### src/rtl/ctrl_sequencer_if.sv
// Control bundle between the microsequencer and the single-bus datapath.
// Valid/ready semantics: the memory presents read data on Mdatain and raises
// mem_ready in the same cycle. The sequencer keeps Read/MDRin asserted in T1
// every cycle until it samples mem_ready=1 on a rising clock edge, and only
// then advances. run is a level that is sampled only at instruction
// boundaries. All sequencer outputs are registered-state decodes (Moore).
interface ctrl_sequencer_if #(
  parameter int REG_W = 4,
  parameter int ALU_W = 5
);
  logic              run;
  logic              mem_ready;
  logic [31:0]       ir;

  logic              PCout;
  logic              IncPC;
  logic              MARin;
  logic              Zin;
  logic              Zlowout;
  logic              ZHighout;
  logic              Read;
  logic              MDRin;
  logic              MDRout;
  logic              IRin;
  logic              Yin;
  logic              HIin;
  logic              LOin;
  logic              rout_en;
  logic [REG_W-1:0]  rout_sel;
  logic              rin_en;
  logic [REG_W-1:0]  rin_sel;
  logic [ALU_W-1:0]  alu_op;
  logic              halted;
  logic [3:0]        step;

  // Sequencer side: consumes run/mem_ready/ir, produces strobes.
  modport master (
    input  run, mem_ready, ir,
    output PCout, IncPC, MARin, Zin, Zlowout, ZHighout, Read, MDRin, MDRout,
           IRin, Yin, HIin, LOin, rout_en, rout_sel, rin_en, rin_sel, alu_op,
           halted, step
  );

  // Datapath / environment side.
  modport slave (
    output run, mem_ready, ir,
    input  PCout, IncPC, MARin, Zin, Zlowout, ZHighout, Read, MDRin, MDRout,
           IRin, Yin, HIin, LOin, rout_en, rout_sel, rin_en, rin_sel, alu_op,
           halted, step
  );
endinterface

### src/rtl/ctrl_sequencer.sv
// Microsequencer for the single-bus datapath: fetch (T0..T2) followed by
// execute steps for two-operand ALU, unary, mul/div (HI/LO), nop and halt.
// Outputs are decoded from the registered state and ir only; step exposes
// the state encoding for debug.
module ctrl_sequencer #(
  parameter int               OPC_W    = 5,
  parameter int               REG_W    = 4,
  parameter int               ALU_W    = 5,
  parameter logic [OPC_W-1:0] MUL_OPC  = 5'h0E,
  parameter logic [OPC_W-1:0] DIV_OPC  = 5'h0F,
  parameter logic [OPC_W-1:0] NEG_OPC  = 5'h09,
  parameter logic [OPC_W-1:0] NOT_OPC  = 5'h0A,
  parameter logic [OPC_W-1:0] NOP_OPC  = 5'h1A,
  parameter logic [OPC_W-1:0] HALT_OPC = 5'h1B
) (
  input  logic              clock,
  input  logic              clear,
  ctrl_sequencer_if.master  bus
);

  localparam logic [3:0] S_IDLE = 4'd0;
  localparam logic [3:0] S_T0   = 4'd1;
  localparam logic [3:0] S_T1   = 4'd2;
  localparam logic [3:0] S_T2   = 4'd3;
  localparam logic [3:0] S_T3   = 4'd4;
  localparam logic [3:0] S_T4   = 4'd5;
  localparam logic [3:0] S_T5   = 4'd6;
  localparam logic [3:0] S_T6   = 4'd7;
  localparam logic [3:0] S_HALT = 4'd8;

  // Instruction fields: opcode at the top, then Ra, Rb, Rc, MSB first.
  localparam int RA_MSB  = 31 - OPC_W;
  localparam int FLD_LSB = RA_MSB - 3 * REG_W;

  logic [3:0]       state;
  logic [3:0]       state_nx;
  logic [OPC_W-1:0] opcode;
  logic [REG_W-1:0] ra;
  logic [REG_W-1:0] rb;
  logic [REG_W-1:0] rc;
  logic [31:0]      opc_ext;
  logic [ALU_W-1:0] alu_val;
  logic             is_muldiv;
  logic             is_unary;
  logic             unused_bits;

  assign opcode  = bus.ir[31 -: OPC_W];
  assign ra      = bus.ir[RA_MSB -: REG_W];
  assign rb      = bus.ir[RA_MSB - REG_W -: REG_W];
  assign rc      = bus.ir[RA_MSB - 2 * REG_W -: REG_W];

  // alu_op is the opcode zero-extended or truncated to ALU_W.
  assign opc_ext = 32'(opcode);
  assign alu_val = opc_ext[ALU_W-1:0];

  assign is_muldiv = (opcode == MUL_OPC) || (opcode == DIV_OPC);
  assign is_unary  = (opcode == NEG_OPC) || (opcode == NOT_OPC);

  // Immediate/low ir bits and upper extension bits carry no control meaning.
  assign unused_bits = ^{bus.ir[FLD_LSB:0], opc_ext[31:ALU_W]};

  // State register; clear abandons any instruction in flight.
  always_ff @(posedge clock or negedge clear) begin
    if (!clear) begin
      state <= S_IDLE;
    end else begin
      state <= state_nx;
    end
  end

  // Next-state: run is looked at only in IDLE and the last execute step.
  always_comb begin
    state_nx = state;
    case (state)
      S_IDLE: if (bus.run) state_nx = S_T0;
      S_T0:   state_nx = S_T1;
      S_T1:   if (bus.mem_ready) state_nx = S_T2;
      S_T2:   state_nx = S_T3;
      S_T3: begin
        if (opcode == HALT_OPC)     state_nx = S_HALT;
        else if (opcode == NOP_OPC) state_nx = bus.run ? S_T0 : S_IDLE;
        else if (is_unary)          state_nx = S_T5;
        else                        state_nx = S_T4;
      end
      S_T4:   state_nx = S_T5;
      S_T5: begin
        if (is_muldiv) state_nx = S_T6;
        else           state_nx = bus.run ? S_T0 : S_IDLE;
      end
      S_T6:   state_nx = bus.run ? S_T0 : S_IDLE;
      S_HALT: state_nx = S_HALT;
      default: state_nx = S_IDLE;
    endcase
  end

  // Moore strobe decode; anything not named for a state stays 0.
  always_comb begin
    bus.PCout    = 1'b0;
    bus.IncPC    = 1'b0;
    bus.MARin    = 1'b0;
    bus.Zin      = 1'b0;
    bus.Zlowout  = 1'b0;
    bus.ZHighout = 1'b0;
    bus.Read     = 1'b0;
    bus.MDRin    = 1'b0;
    bus.MDRout   = 1'b0;
    bus.IRin     = 1'b0;
    bus.Yin      = 1'b0;
    bus.HIin     = 1'b0;
    bus.LOin     = 1'b0;
    bus.rout_en  = 1'b0;
    bus.rout_sel = '0;
    bus.rin_en   = 1'b0;
    bus.rin_sel  = '0;
    bus.alu_op   = '0;
    bus.halted   = 1'b0;
    bus.step     = state;
    case (state)
      S_T0: begin
        bus.PCout = 1'b1;
        bus.MARin = 1'b1;
        bus.IncPC = 1'b1;
        bus.Zin   = 1'b1;
      end
      S_T1: begin
        bus.Zlowout = 1'b1;
        bus.Read    = 1'b1;
        bus.MDRin   = 1'b1;
      end
      S_T2: begin
        bus.MDRout = 1'b1;
        bus.IRin   = 1'b1;
      end
      S_T3: begin
        if ((opcode != HALT_OPC) && (opcode != NOP_OPC)) begin
          bus.rout_en  = 1'b1;
          bus.rout_sel = rb;
          if (is_unary) begin
            bus.alu_op = alu_val;
            bus.Zin    = 1'b1;
          end else begin
            bus.Yin = 1'b1;
          end
        end
      end
      S_T4: begin
        bus.rout_en  = 1'b1;
        bus.rout_sel = rc;
        bus.alu_op   = alu_val;
        bus.Zin      = 1'b1;
      end
      S_T5: begin
        bus.Zlowout = 1'b1;
        if (is_muldiv) begin
          bus.LOin = 1'b1;
        end else begin
          bus.rin_en  = 1'b1;
          bus.rin_sel = ra;
        end
      end
      S_T6: begin
        bus.ZHighout = 1'b1;
        bus.HIin     = 1'b1;
      end
      S_HALT: bus.halted = 1'b1;
      default: ;
    endcase
  end

endmodule

### src/flat_wrapper.sv
// flat-port wrapper written by rule: the top's interface ports become plain ports
module ctrl_sequencer_flat 
#(
  parameter int               OPC_W    = 5,
  parameter int               REG_W    = 4,
  parameter int               ALU_W    = 5,
  parameter logic [OPC_W-1:0] MUL_OPC  = 5'h0E,
  parameter logic [OPC_W-1:0] DIV_OPC  = 5'h0F,
  parameter logic [OPC_W-1:0] NEG_OPC  = 5'h09,
  parameter logic [OPC_W-1:0] NOT_OPC  = 5'h0A,
  parameter logic [OPC_W-1:0] NOP_OPC  = 5'h1A,
  parameter logic [OPC_W-1:0] HALT_OPC = 5'h1B
)
  (clock, clear, bus_run, bus_mem_ready, bus_ir, bus_PCout, bus_IncPC, bus_MARin, bus_Zin, bus_Zlowout, bus_ZHighout, bus_Read, bus_MDRin, bus_MDRout, bus_IRin, bus_Yin, bus_HIin, bus_LOin, bus_rout_en, bus_rout_sel, bus_rin_en, bus_rin_sel, bus_alu_op, bus_halted, bus_step);
  ctrl_sequencer_if #(.REG_W(REG_W), .ALU_W(ALU_W)) bus_i ();
  input  logic clock;
  input  logic clear;
  input wire logic [$bits(bus_i.run)-1:0] bus_run;
  input wire logic [$bits(bus_i.mem_ready)-1:0] bus_mem_ready;
  input wire logic [$bits(bus_i.ir)-1:0] bus_ir;
  output wire logic [$bits(bus_i.PCout)-1:0] bus_PCout;
  output wire logic [$bits(bus_i.IncPC)-1:0] bus_IncPC;
  output wire logic [$bits(bus_i.MARin)-1:0] bus_MARin;
  output wire logic [$bits(bus_i.Zin)-1:0] bus_Zin;
  output wire logic [$bits(bus_i.Zlowout)-1:0] bus_Zlowout;
  output wire logic [$bits(bus_i.ZHighout)-1:0] bus_ZHighout;
  output wire logic [$bits(bus_i.Read)-1:0] bus_Read;
  output wire logic [$bits(bus_i.MDRin)-1:0] bus_MDRin;
  output wire logic [$bits(bus_i.MDRout)-1:0] bus_MDRout;
  output wire logic [$bits(bus_i.IRin)-1:0] bus_IRin;
  output wire logic [$bits(bus_i.Yin)-1:0] bus_Yin;
  output wire logic [$bits(bus_i.HIin)-1:0] bus_HIin;
  output wire logic [$bits(bus_i.LOin)-1:0] bus_LOin;
  output wire logic [$bits(bus_i.rout_en)-1:0] bus_rout_en;
  output wire logic [$bits(bus_i.rout_sel)-1:0] bus_rout_sel;
  output wire logic [$bits(bus_i.rin_en)-1:0] bus_rin_en;
  output wire logic [$bits(bus_i.rin_sel)-1:0] bus_rin_sel;
  output wire logic [$bits(bus_i.alu_op)-1:0] bus_alu_op;
  output wire logic [$bits(bus_i.halted)-1:0] bus_halted;
  output wire logic [$bits(bus_i.step)-1:0] bus_step;
  assign bus_i.run = bus_run;
  assign bus_i.mem_ready = bus_mem_ready;
  assign bus_i.ir = bus_ir;
  assign bus_PCout = bus_i.PCout;
  assign bus_IncPC = bus_i.IncPC;
  assign bus_MARin = bus_i.MARin;
  assign bus_Zin = bus_i.Zin;
  assign bus_Zlowout = bus_i.Zlowout;
  assign bus_ZHighout = bus_i.ZHighout;
  assign bus_Read = bus_i.Read;
  assign bus_MDRin = bus_i.MDRin;
  assign bus_MDRout = bus_i.MDRout;
  assign bus_IRin = bus_i.IRin;
  assign bus_Yin = bus_i.Yin;
  assign bus_HIin = bus_i.HIin;
  assign bus_LOin = bus_i.LOin;
  assign bus_rout_en = bus_i.rout_en;
  assign bus_rout_sel = bus_i.rout_sel;
  assign bus_rin_en = bus_i.rin_en;
  assign bus_rin_sel = bus_i.rin_sel;
  assign bus_alu_op = bus_i.alu_op;
  assign bus_halted = bus_i.halted;
  assign bus_step = bus_i.step;
  ctrl_sequencer #(.OPC_W(OPC_W), .REG_W(REG_W), .ALU_W(ALU_W), .MUL_OPC(MUL_OPC), .DIV_OPC(DIV_OPC), .NEG_OPC(NEG_OPC), .NOT_OPC(NOT_OPC), .NOP_OPC(NOP_OPC), .HALT_OPC(HALT_OPC)) u_core (.clock(clock), .clear(clear), .bus(bus_i));
endmodule
### config.mk
export PLATFORM = asap7
export DESIGN_NAME = ctrl_sequencer_flat
export DESIGN_NICKNAME = d
export VERILOG_FILES = /design/src/rtl/ctrl_sequencer_if.sv /design/src/rtl/ctrl_sequencer.sv /design/src/flat_wrapper.sv
export SDC_FILE = /design/constraint.sdc
export NUM_CORES = 1
export LEC_CHECK = 0
export BUFFER_PORTS_ARGS = -buffer_cell BUFx2_ASAP7_75t_R
export CELL_PAD_IN_SITES_DETAIL_PLACEMENT = 1
export CELL_PAD_IN_SITES_GLOBAL_PLACEMENT = 2
export CORE_ASPECT_RATIO = 0.6
export CORE_UTILIZATION = 19
export CORNER = TC
export DETAILED_ROUTE_END_ITERATION = 10
export GPL_ROUTABILITY_DRIVEN = 0
export PLACE_DENSITY_LB_ADDON = 0.1
export SYNTH_ARGS = -nofsm -noshare
export SYNTH_HDL_FRONTEND = slang
export SYNTH_SLANG_ARGS = --single-unit
### constraint.sdc
# times in ps, capacitances in fF
create_clock -name clock -period 690 [get_ports clock]
set_clock_uncertainty 5 [all_clocks]
set_input_delay 207 -clock clock [delete_from_list [all_inputs] [get_ports clock]]
set_output_delay 207 -clock clock [all_outputs]
set_load 5 [all_outputs]
==> metrics.md, run 1 <==
| Metric | Value |
|---|---|
| Status | finished clean |
| Root buffer cell | BUFx2 |
| Vias in the first global route | 977 |
| Slew HR | 0.6591 |
| Routed WL per cell | 1.818 µm |
| Post-CTS setup repair buffer count | 0 |
| Clock tree buffer depth | 2 |
| Setup TNS Final | 0 ps |
| Gr usage total | 0.04818 |
| Nets | 161 |
| First-iteration detailed-routing DRC count | 19 |
| Synth area leader | DFFASRHQNx1 |
| Wl on M2 | 124 µm |
| Launching element type of the critical path | input pin |
| Largest register FFs | 4 |
| TritonCTS clock tree | built |
| Crit-path cells | BUFx2, INVx1, AND3x1, AND3x1, OA21x2, BUFx2 |
| Remaining DRCs | 0 |
| Reg2reg start | u_core.bus.step[3] |
| Maxcap violations | 0 |
| Filler instances | 261 |
| Via-to-Cell Ratio | 5.679 |
| Number of cells produced by synthesis | 72 |
| Fmax | 1.744 GHz |
| Post-synth top area share | 0.1864 |
| Routed wire length | 289 µm |
| Largest stage delay, worst path | 40 ps |
| Critical path class | input pin to output port |
| # IOs | 69 |
| Share of cells above drive strength 1 | 0.6341 |
| Length of routed M3 wiring | 105 µm |
| Hold Path Stages | 2 |
| Area contributors post-synth | DFFASRHQNx1 (19%), AND3x1 (12%), AO32x1 (8.6%) |
| Reg2reg path depth | 3 |
| Delay-heaviest family, CP | simple AND/OR/NAND/NOR gates |
| DIE WIDTH | 10.45 µm |
| Dpl cells | 156 |
| Leakage power | 11.53 nW |
| Register area share after synthesis | 0.1864 |
| H-tree lvl count | 1 |
| Initial Util | 0.2000 |
| Worst Path Buf+Inv | 3 |
| P&R area growth vs syn | 54.47% |
| Final hold vios | 0 |
| Number of port buffers | 53 |
| Hold path start | u_core.bus.step[2] |
| Largest net degree at the start of global routing | 12 |
| VDD IR max | 1.665 mV |
| Hold-fix buffers, CTS | 0 |
| Critical Path AT | 361 ps |
| Yosys warns | 1 |
| Worst-path clk slew | 10 ps |
| Core area | 40.68 µm² |
| Most frequent cells in the layout | BUFx2 (56), AND3x1 (11), AND2x2 (7), AO32x1 (6), INVx1 (5) |
| Die Y | 7.068 µm |
| Grt ovf | 0 |
| Avg Synthesized Cell Area | 0.1130 µm² |
| M4 wire len | 41 µm |
| CP max stage cell | AND3x1 |
| R2r endpoint | u_core.bus.step[0] |
| Post-synthesis cell type count | 26 |
| Most common cell after layout, fill and taps aside | BUFx2 |
| Crit end category | output port |
| Die Footprint | 73.84 µm² |
| Setup violators final | 0 |
| Hpwl dp | 252.8 µm |
| Worst-Margin Slew | 109.1 ps |
| Cell area after synthesis | 8.136 µm² |
| # rows | 18 |
| FF+latch count, synth | 4 |
| Crit path required time | 478 ps |
| Crit-path max FO | 5 |
| Fin crit period | 573.4 ps |
| Sink Count | 4 |
| Post_cts resized | 0 |
| Worst-Skew Late Latency | 34 ps |
| Max Transition Viols Final | 0 |
| First-pass GRT wire length | 449 µm |
| Period Utilization, post-route | 0.8311 |
| Slack of the worst reg-to-reg path | 438 ps |
| Fin cells | 159 |
| DR vias | 903 |
| Power density cells | 8053 nW/µm² |
| CTS Buf Count | 3 |
| ANT nets after route | 0 |
| HP Class | register to register |
| Hold EP | u_core.bus.step[3] |
| Number of inserted diodes | 0 |
| DR pass1 iterations | 2 |
| RSZ-0062 raised after global routing | false |
-- stage by stage --
step | hold WS, ps | setup WS (ps) | utilization | power [W] | cell area [µm²]
global placement | 104.7 | 119.1 | 0.3036 | 0.00009521 | 12.35
global route | 104.7 | 108.7 | 0.3090 | 0.0001053 | 12.57
CTS | 103.1 | 117.1 | 0.3090 | 0.0001024 | 12.57
detailed placement | 104.5 | 117.1 | 0.3036 | 0.00009519 | 12.35
finish | 102.7 | 116.6 | 0.3090 | 0.0001012 | 12.57
floorplan | 115.6 | 167.0 | - | 0.00007673 | 8.267
-- cells in the mapped netlist --
| master | instances |
|---|---|
| AND3x1 | 11 |
| AND2x2 | 7 |
| AO32x1 | 6 |
| BUFx2 | 5 |
| INVx1 | 5 |
| AND4x1 | 4 |
| AND4x2 | 4 |
| DFFASRHQNx1 | 4 |
| OR3x1 | 4 |
| AO21x1 | 2 |
| INVx3 | 2 |
| NAND2x1 | 2 |
| OA21x2 | 2 |
| OR4x1 | 2 |
| AO21x2 | 1 |
| AO33x2 | 1 |
| AOI211x1 | 1 |
| BUFx12f | 1 |
| BUFx3 | 1 |
| BUFx4f | 1 |
| INVx4 | 1 |
| INVx8 | 1 |
| OA31x2 | 1 |
| OR2x2 | 1 |
| TIEHIx1 | 1 |
| XOR2x2 | 1 |
-- where the power goes --
group	internal [W]	total, W	switching [W]
combinational	0.0000306	0.0000789	0.0000483
sequential	0.00000965	0.0000153	0.00000566
clock	0.00000436	0.00000702	0.00000265
-- how the worst max path moves through the flow --
stage                     from             to  slack (ps)  cells after the start
CTS                 bus_ir[29]  bus_alu_op[0]         117                      6
floorplan           bus_ir[29]  bus_alu_op[0]         167                      4
global placement    bus_ir[29]  bus_alu_op[0]         119                      6
global route        bus_ir[29]  bus_alu_op[0]         109                      6
finish              bus_ir[29]  bus_alu_op[0]         117                      6
detailed placement  bus_ir[29]  bus_alu_op[0]         117                      6
-- layout make-up --
class                   instances  area, µm²  area share
clock buffers                   3     0.2187     0.01740
multi-input cells              50      5.147      0.4095
flip-flops and latches          4      1.516      0.1206
well taps                      36      1.050     0.08353
tie cells                       4     0.1750     0.01392
inverters                       9     0.5978     0.04756
repair buffers                 53      3.864      0.3074
-- per-layer routing --
metal,vias up,GRT usage,share of wire
M3,69,0.07618,0.36
M7,-,0,0
M5,0,0.02293,0.066
M1,362,-,-
M4,25,0.03533,0.14
M6,0,0,0
M2,447,0.1056,0.43
-- kinds of logic (layout without fill, tap and decap cells) --
group / after synthesis / count (layout) / synth area share
flip-flops: 4 / 4 / 0.1864
XOR/XNOR: 1 / 1 / 0.01971
other: 1 / 4 / 0.005376
AO/OA/AOI/OAI: 14 / 14 / 0.2115
AND/OR/NAND/NOR: 35 / 35 / 0.4014
buffers and inverters: 17 / 65 / 0.1756
-- worst min-delay path: cells and delay by family, from the launching register on --
kind / cells / cell delay, ps
DFF: 1 / 73
and+or+nand+nor: 2 / 48
(Power assumes the default switching activity.)
==> run 2: changes to the inputs <==
Settings changed: ABC_AREA from default to 1, CORE_UTILIZATION 19 to 20.
Clock period 690 ps to 590 ps, I/O delays scaled along.
==> metrics.md, run 2 <==
| Metric | Value |
|---|---|
| Status | finished clean |
| Critical Path Stages | 9 (+3) |
| Post-CTS setup repair buffer count | 0 (unchanged) |
| P&R area growth vs syn | 46.62% |
| H-tree lvl count | 1 (unchanged) |
| M4 usage | 0.03329 (-0.002041) |
| Maxcap violations | 0 (unchanged) |
| Area of the multi-input gates | 7.130 µm² (+39%) |
| Hpwl dp | 270.8 µm (+7.1%) |
| Most common cell in the netlist | AND3x1 |
| Slack of the critical path | 60.58 ps (-55.98 ps) |
| Gr usage total | 0.04354 (-0.004643) |
| Post-synth ARST share | 1.000 (unchanged) |
| DIE WIDTH | 11.19 µm (+7.1%) |
| Setup TNS Final | 0 ps (unchanged) |
| Nets | 180 (+12%) |
| Yosys warns | 1 (unchanged) |
| Synth area leader | DFFASRHQNx1 |
| Sink Count | 4 (unchanged) |
| Worst-Skew Late Latency | 35 ps (about the same) |
| Slack of the worst reg-to-reg path | 349 ps (-90 ps) |
| Register area share after synthesis | 0.1496 (-0.03674) |
| Die Y | 7.513 µm (+6.3%) |
| CP max stage cell | BUFx2 |
| Hold path start | u_core.bus.step[2] |
| GRT busiest layer | M2 |
| Die Footprint | 84.06 µm² (+14%) |
| CTS Buf Count | 3 (unchanged) |
| Crit path required time | 408 ps (-70 ps) |
| M3 Use GR | 0.06227 (-0.01392) |
| RSZ-0062 raised after global routing | false |
| First-iteration detailed-routing DRC count | 18 (-1) |
| Most common cell after layout, fill and taps aside | BUFx2 |
| # rows | 20 (+2) |
| M2 Use GR | 0.1004 (-0.005213) |
| Filler instances | 307 (+18%) |
| Hold-fix buffers, CTS | 0 (unchanged) |
| Cell area after synthesis | 10.13 µm² (+25%) |
| Largest net degree at the start of global routing | 10 (-2) |
| Top_reg_cell synth | DFFASRHQNx1 |
| Fin crit period | 529.4 ps |
| TritonCTS clock tree | built |
| Number of inserted diodes | 0 (unchanged) |
| Largest register FFs | 4 (unchanged) |
| Root buffer cell | BUFx2 |
| VDD IR max | 1.536 mV (-7.7%) |
| Crit end category | output port |
| Hold EP | u_core.bus.step[0] |
| R2r endpoint | u_core.bus.step[0] |
| Initial Util | 0.2056 (+0.005611) |
| Hold Path Stages | 3 (+1) |
| Crit-path max FO | 4 (-1) |
| DR vias | 957 (+6.0%) |
| Place WS | 59.47 ps (-57.64 ps) |
| Most frequent cells after synthesis | AND3x1 (12), NOR2x1 (8), AO21x1 (7) |
| # IOs | 69 (unchanged) |
| Routed WL per cell | 1.632 µm (-10%) |
| First-pass GRT wire length | 455 µm (+1.3%) |
| Clock tree buffer depth | 2 (unchanged) |
| Avg Synthesized Cell Area | 0.1126 µm² (-0.36%) |
| HP Class | register to register |
| Largest stage delay, worst path | 27 ps (-13 ps) |
| Fmax | 1.889 GHz |
| Share of cells above drive strength 1 | 0.6127 (-0.02147) |
| Core area | 49.28 µm² (+21%) |
| Vias in the first global route | 977 (unchanged) |
| Worst Path Buf+Inv | 4 (+1) |
| Grt ovf | 0 (unchanged) |
| Critical path class | input pin to output port |
| Worst-Margin Slew | 108.0 ps (-1.126 ps) |
| Reg2reg start | u_core.bus.step[0] |
| Storage cell area | 1.516 µm² (unchanged) |
| Final hold vios | 0 (unchanged) |
| Post-synth top area share | 0.1496 (-0.03674) |
| Routed wire length | 297 µm (+2.8%) |
| Remaining DRCs | 0 (unchanged) |
| Power density cells | 9320 nW/µm² (+16%) |
| FF+latch count, synth | 4 (unchanged) |
| Worst-path clk slew | 9 ps (about the same) |
| Period Utilization, post-route | 0.8973 |
| Number of cells produced by synthesis | 90 (+25%) |
| Slew HR | 0.6626 (+0.003518) |
| Setup violators final | 0 (unchanged) |
| Post_cts resized | 0 (unchanged) |
| Crit-path cells | BUFx2, INVx2, NOR2x2, NAND2x1, NOR2x1, AND2x2, NOR2x1, INVx1, BUFx2 |
| ANT nets after route | 0 (unchanged) |
| Launching element type of the critical path | input pin |
| DR pass1 iterations | 2 (unchanged) |
| Critical Path AT | 347 ps (-14 ps) |
| Via-to-Cell Ratio | 5.258 (-7.4%) |
| Area contributors post-synth | DFFASRHQNx1 (15%), AND3x1 (10%), NAND2x2 (8.6%) |
| Number of port buffers | 53 (unchanged) |
| Delay-heaviest family, CP | simple AND/OR/NAND/NOR gates |
| Final Util | 0.3015 (-0.007482) |
| Post-synthesis cell type count | 25 (-3.8%) |
| Max Transition Viols Final | 0 (unchanged) |
| Reg2reg path depth | 6 (+3) |
| Most frequent cells in the layout | BUFx2 (56), AND3x1 (12), NOR2x1 (8), AO21x1 (7), NAND2x2 (6) |
| Leakage power | 13.71 nW (+19%) |
## run 2: cell types whose count changed after synthesis, moves of 4 or more
| cell | before | now |
|---|---|---|
| NOR2x2 | 0 | 4 |
| INVx2 | 0 | 4 |
| NAND2x2 | 0 | 6 |
| NAND3x1 | 0 | 4 |
| AND4x2 | 4 | 0 |
| AO21x1 | 2 | 7 |
| AND4x1 | 4 | 0 |
| AND2x4 | 0 | 4 |
| NOR2x1 | 0 | 8 |
| AO32x1 | 6 | 0 |
## run 2: worst max-delay path by stage
stage | startpoint | endpoint | slack, ps
2_1_floorplan | bus_ir[30] | bus_Zin | 111
3_3_place_gp | bus_ir[30] | bus_Zin | 61
3_5_place_dp | bus_ir[30] | bus_Zin | 59
4_1_cts | bus_ir[30] | bus_Zin | 60
5_1_grt | bus_ir[30] | bus_Zin | 54
6_report | bus_ir[30] | bus_Zin | 61
## run 2: worst register-to-register path: stages, from the launching register on
cell	delay [ps]
DFFASRHQNx1	98
NAND2x2	37
NOR2x2	29
NAND2x2	28
NOR2x2	15
NOR2x1	14
AOI21x1	11
## run 2: cell type report
type,instances,area share
clock buffers,3,0.01472
inverters,13,0.05299
multi-input cells,65,0.4799
flip-flops and latches,4,0.1021
well taps,40,0.07851
tie cells,4,0.01178
repair buffers,53,0.2601
## run 2: logic make-up after synthesis
logic type	Yosys count	share of synthesized area
simple gates	52	0.5712
other cells	1	0.004317
xor+xnor	1	0.01583
buf+inv	20	0.1424
flops	4	0.1496
compound gates	12	0.1165
## run 2: where the power goes
group | internal (W) | switching, W | total [W]
sequential | 0.0000114 | 0.00000928 | 0.0000206
clock | 0.00000511 | 0.00000325 | 0.00000836
combinational | 0.0000394 | 0.0000701 | 0.000109
## run 2: layer usage
layer	share of wire	vias to the layer above	wire, µm
M1	-	381	-
M2	0.44	466	130
M3	0.35	70	103
M4	0.11	40	32
M5	0.10	0	30
M6	0	0	0
M7	0	-	0
## run 2: per-stage QoR
step | area (µm²) | instances | total power (W) | hold WS (ps)
global route | 14.86 | 182 | 0.0001444 | 111.0
floorplan | 10.26 | 93 | 0.0001099 | 98.07
CTS | 14.86 | 182 | 0.0001401 | 106.6
detailed placement | 14.64 | 179 | 0.0001316 | 106.6
global placement | 14.64 | 179 | 0.0001320 | 109.3
finish | 14.86 | 182 | 0.0001385 | 107.0
==> run 3: changes to the inputs <==
Settings changed: CORE_ASPECT_RATIO 0.6 to 0.8, RECOVER_POWER from default to 100.
==> metrics.md, run 3 (synthesized netlist as in run 2, its figures left out) <==
| Metric | Value |
|---|---|
| M2 Use GR | 0.08665 (-0.01378) |
| Vias in the first global route | 1050 (+7.5%) |
| Crit end category | output port |
| Routed WL per cell | 1.585 µm (-2.9%) |
| H-tree lvl count | 1 (unchanged) |
| DR vias | 953 (-0.42%) |
| Setup violators final | 0 (unchanged) |
| M3 Use GR | 0.08350 (+0.02123) |
| Initial Util | 0.2070 (+0.001344) |
| Slew HR | 0.6790 (+0.01632) |
| Leakage power | 13.46 nW (-1.9%) |
| Worst-Margin Slew | 102.7 ps (-5.223 ps) |
| # IOs | 69 (unchanged) |
| Grt ovf | 0 (unchanged) |
| TritonCTS clock tree | built |
| Slack of the critical path | 53.09 ps (-7.488 ps) |
| Net Switching | 0.00008079 W (-2.2%) |
| Part of the power in combinational logic | 0.793 (+0.002) |
| Largest net degree at the start of global routing | 10 (unchanged) |
| Nets | 180 (unchanged) |
| P_int | 0.00005501 W (-1.5%) |
| Crit-path max FO | 4 (unchanged) |
| Remaining DRCs | 0 (unchanged) |
| Pwr Total | 0.0001358 W (-1.9%) |
| Final hold vios | 0 (unchanged) |
| Critical Path AT | 355 ps (+7 ps) |
| Hpwl dp | 271.5 µm (+0.26%) |
| Clock power share | 0.062 (+0.002) |
| Status | finished clean |
| Cell area after layout | 14.84 µm² (about the same) |
| Maxcap violations | 0 (unchanged) |
| Final Util | 0.3032 (+0.001678) |
| Clock tree buffer depth | 2 (unchanged) |
| Crit path required time | 408 ps (about the same) |
| Launching element type of the critical path | input pin |
| Number of port buffers | 53 (unchanged) |
| Via-to-Cell Ratio | 5.069 (-3.6%) |
| M4 usage | 0.02545 (-0.007832) |
| First-iteration detailed-routing DRC count | 8 (-10) |
| Fmax | 1.863 GHz (-1.4%) |
| Die Y | 8.366 µm (+11%) |
| Setup TNS Final | 0 ps (unchanged) |
| Largest register FFs | 4 (unchanged) |
| # rows | 23 (+15%) |
| Most frequent cells in the layout | BUFx2 (56), AND3x1 (13), NOR2x1 (9), INVx1 (8), AO21x1 (7) |
| Share of cells above drive strength 1 | 0.5704 (-0.04225) |
| Post-CTS setup repair buffer count | 0 (unchanged) |
| Cell Area, Placed | 14.81 µm² (+1.2%) |
| GRT busiest layer | M2 |
| Sw Ratio | 0.5948 (-0.001716) |
| Post_cts resized | 0 (unchanged) |
| P&R area growth vs syn | 46.48% (about the same) |
| First-pass GRT wire length | 470 µm (+3.3%) |
| Sink Count | 4 (unchanged) |
| Gr usage total | 0.04488 (+0.001346) |
| Number of inserted diodes | 0 (unchanged) |
| Place WS | 62.74 ps (+3.267 ps) |
| DR pass1 iterations | 2 (unchanged) |
| Routed wire length | 298 µm (+0.34%) |
| Hold-fix buffers, CTS | 0 (unchanged) |
| Critical path class | input pin to output port |
| HP Class | register to register |
| Most common cell after layout, fill and taps aside | BUFx2 |
| ANT nets after route | 0 (unchanged) |
| CTS Buf Count | 3 (unchanged) |
| Power density cells | 9150 nW/µm² (-1.8%) |
| RSZ-0062 raised after global routing | false |
| Core area | 48.96 µm² (-0.65%) |
| Die Footprint | 83.31 µm² (-0.90%) |
| VDD IR max | 1.128 mV (-27%) |
| Max Transition Viols Final | 0 (unchanged) |
| Root buffer cell | BUFx2 |
| Period Utilization, post-route | 0.9100 (+0.01269) |
| Reg power frac | 0.145 (-0.004) |
| Worst-path clk slew | 9 ps (about the same) |
| Worst-Skew Late Latency | 35 ps (about the same) |
| DIE WIDTH | 9.958 µm (-11%) |
| Fin crit period | 536.9 ps (+7.488 ps) |
## run 3: path summary, 6_finish.rpt
kind,cells past startpoint,slack (ps),end,from
worst min-delay path,3,103,u_core.bus.step[0],u_core.bus.step[2]
min in group asynchronous,1,129,u_core.bus.step[1],clear
worst max-delay path,9,53,bus_Zin,bus_ir[30]
worst min register to register,3,103,u_core.bus.step[0],u_core.bus.step[2]
max in group asynchronous,1,436,u_core.bus.step[3],clear
worst max register to register,6,339,u_core.bus.step[1],u_core.bus.step[1]
## run 3: area by class of cell
| cell class | count | area, µm² |
|---|---|---|
| tie cells | 4 | 0.1750 |
| clock buffers | 3 | 0.2187 |
| flip-flops and latches | 4 | 1.516 |
| inverters | 13 | 0.7290 |
| multi-input cells | 65 | 6.998 |
| well taps | 46 | 1.341 |
| repair buffers | 53 | 3.864 |
| fillers | 318 | 34.12 |
## run 3: power groups by stage
stage | Clock, W | Sequential (W) | Combinational, W
after floorplan | 0 | 0.0000163 | 0.0000936
after global placement | 0 | 0.0000206 | 0.000111
after detailed placement | 0 | 0.0000204 | 0.000111
after CTS | 0.00000850 | 0.0000203 | 0.000111
after global routing | 0.00000898 | 0.0000203 | 0.000113
final | 0.00000841 | 0.0000197 | 0.000108
## run 3: stage by stage
step	hold WS (ps)	std cells
after floorplan	98.07	93
after global placement	107.2	185
after detailed placement	106.8	185
after CTS	106.3	188
after global routing	108.6	188
final	103.4	188
## run 3: critical path: stages
cell and delay, ps:
BUFx2 19, INVx1 11, NOR2x1 22, NAND2x1 24, NOR2x1 21, AND2x2 27
NOR2x1 15, INVx1 10, BUFx2 27
## run 3: per-layer routing
layer	part of all wire	up-vias	routed length, µm
M1	-	381	-
M2	0.37	464	111
M3	0.42	67	124
M4	0.091	41	27
M5	0.11	0	34
M6	0	0	0
M7	0	-	0
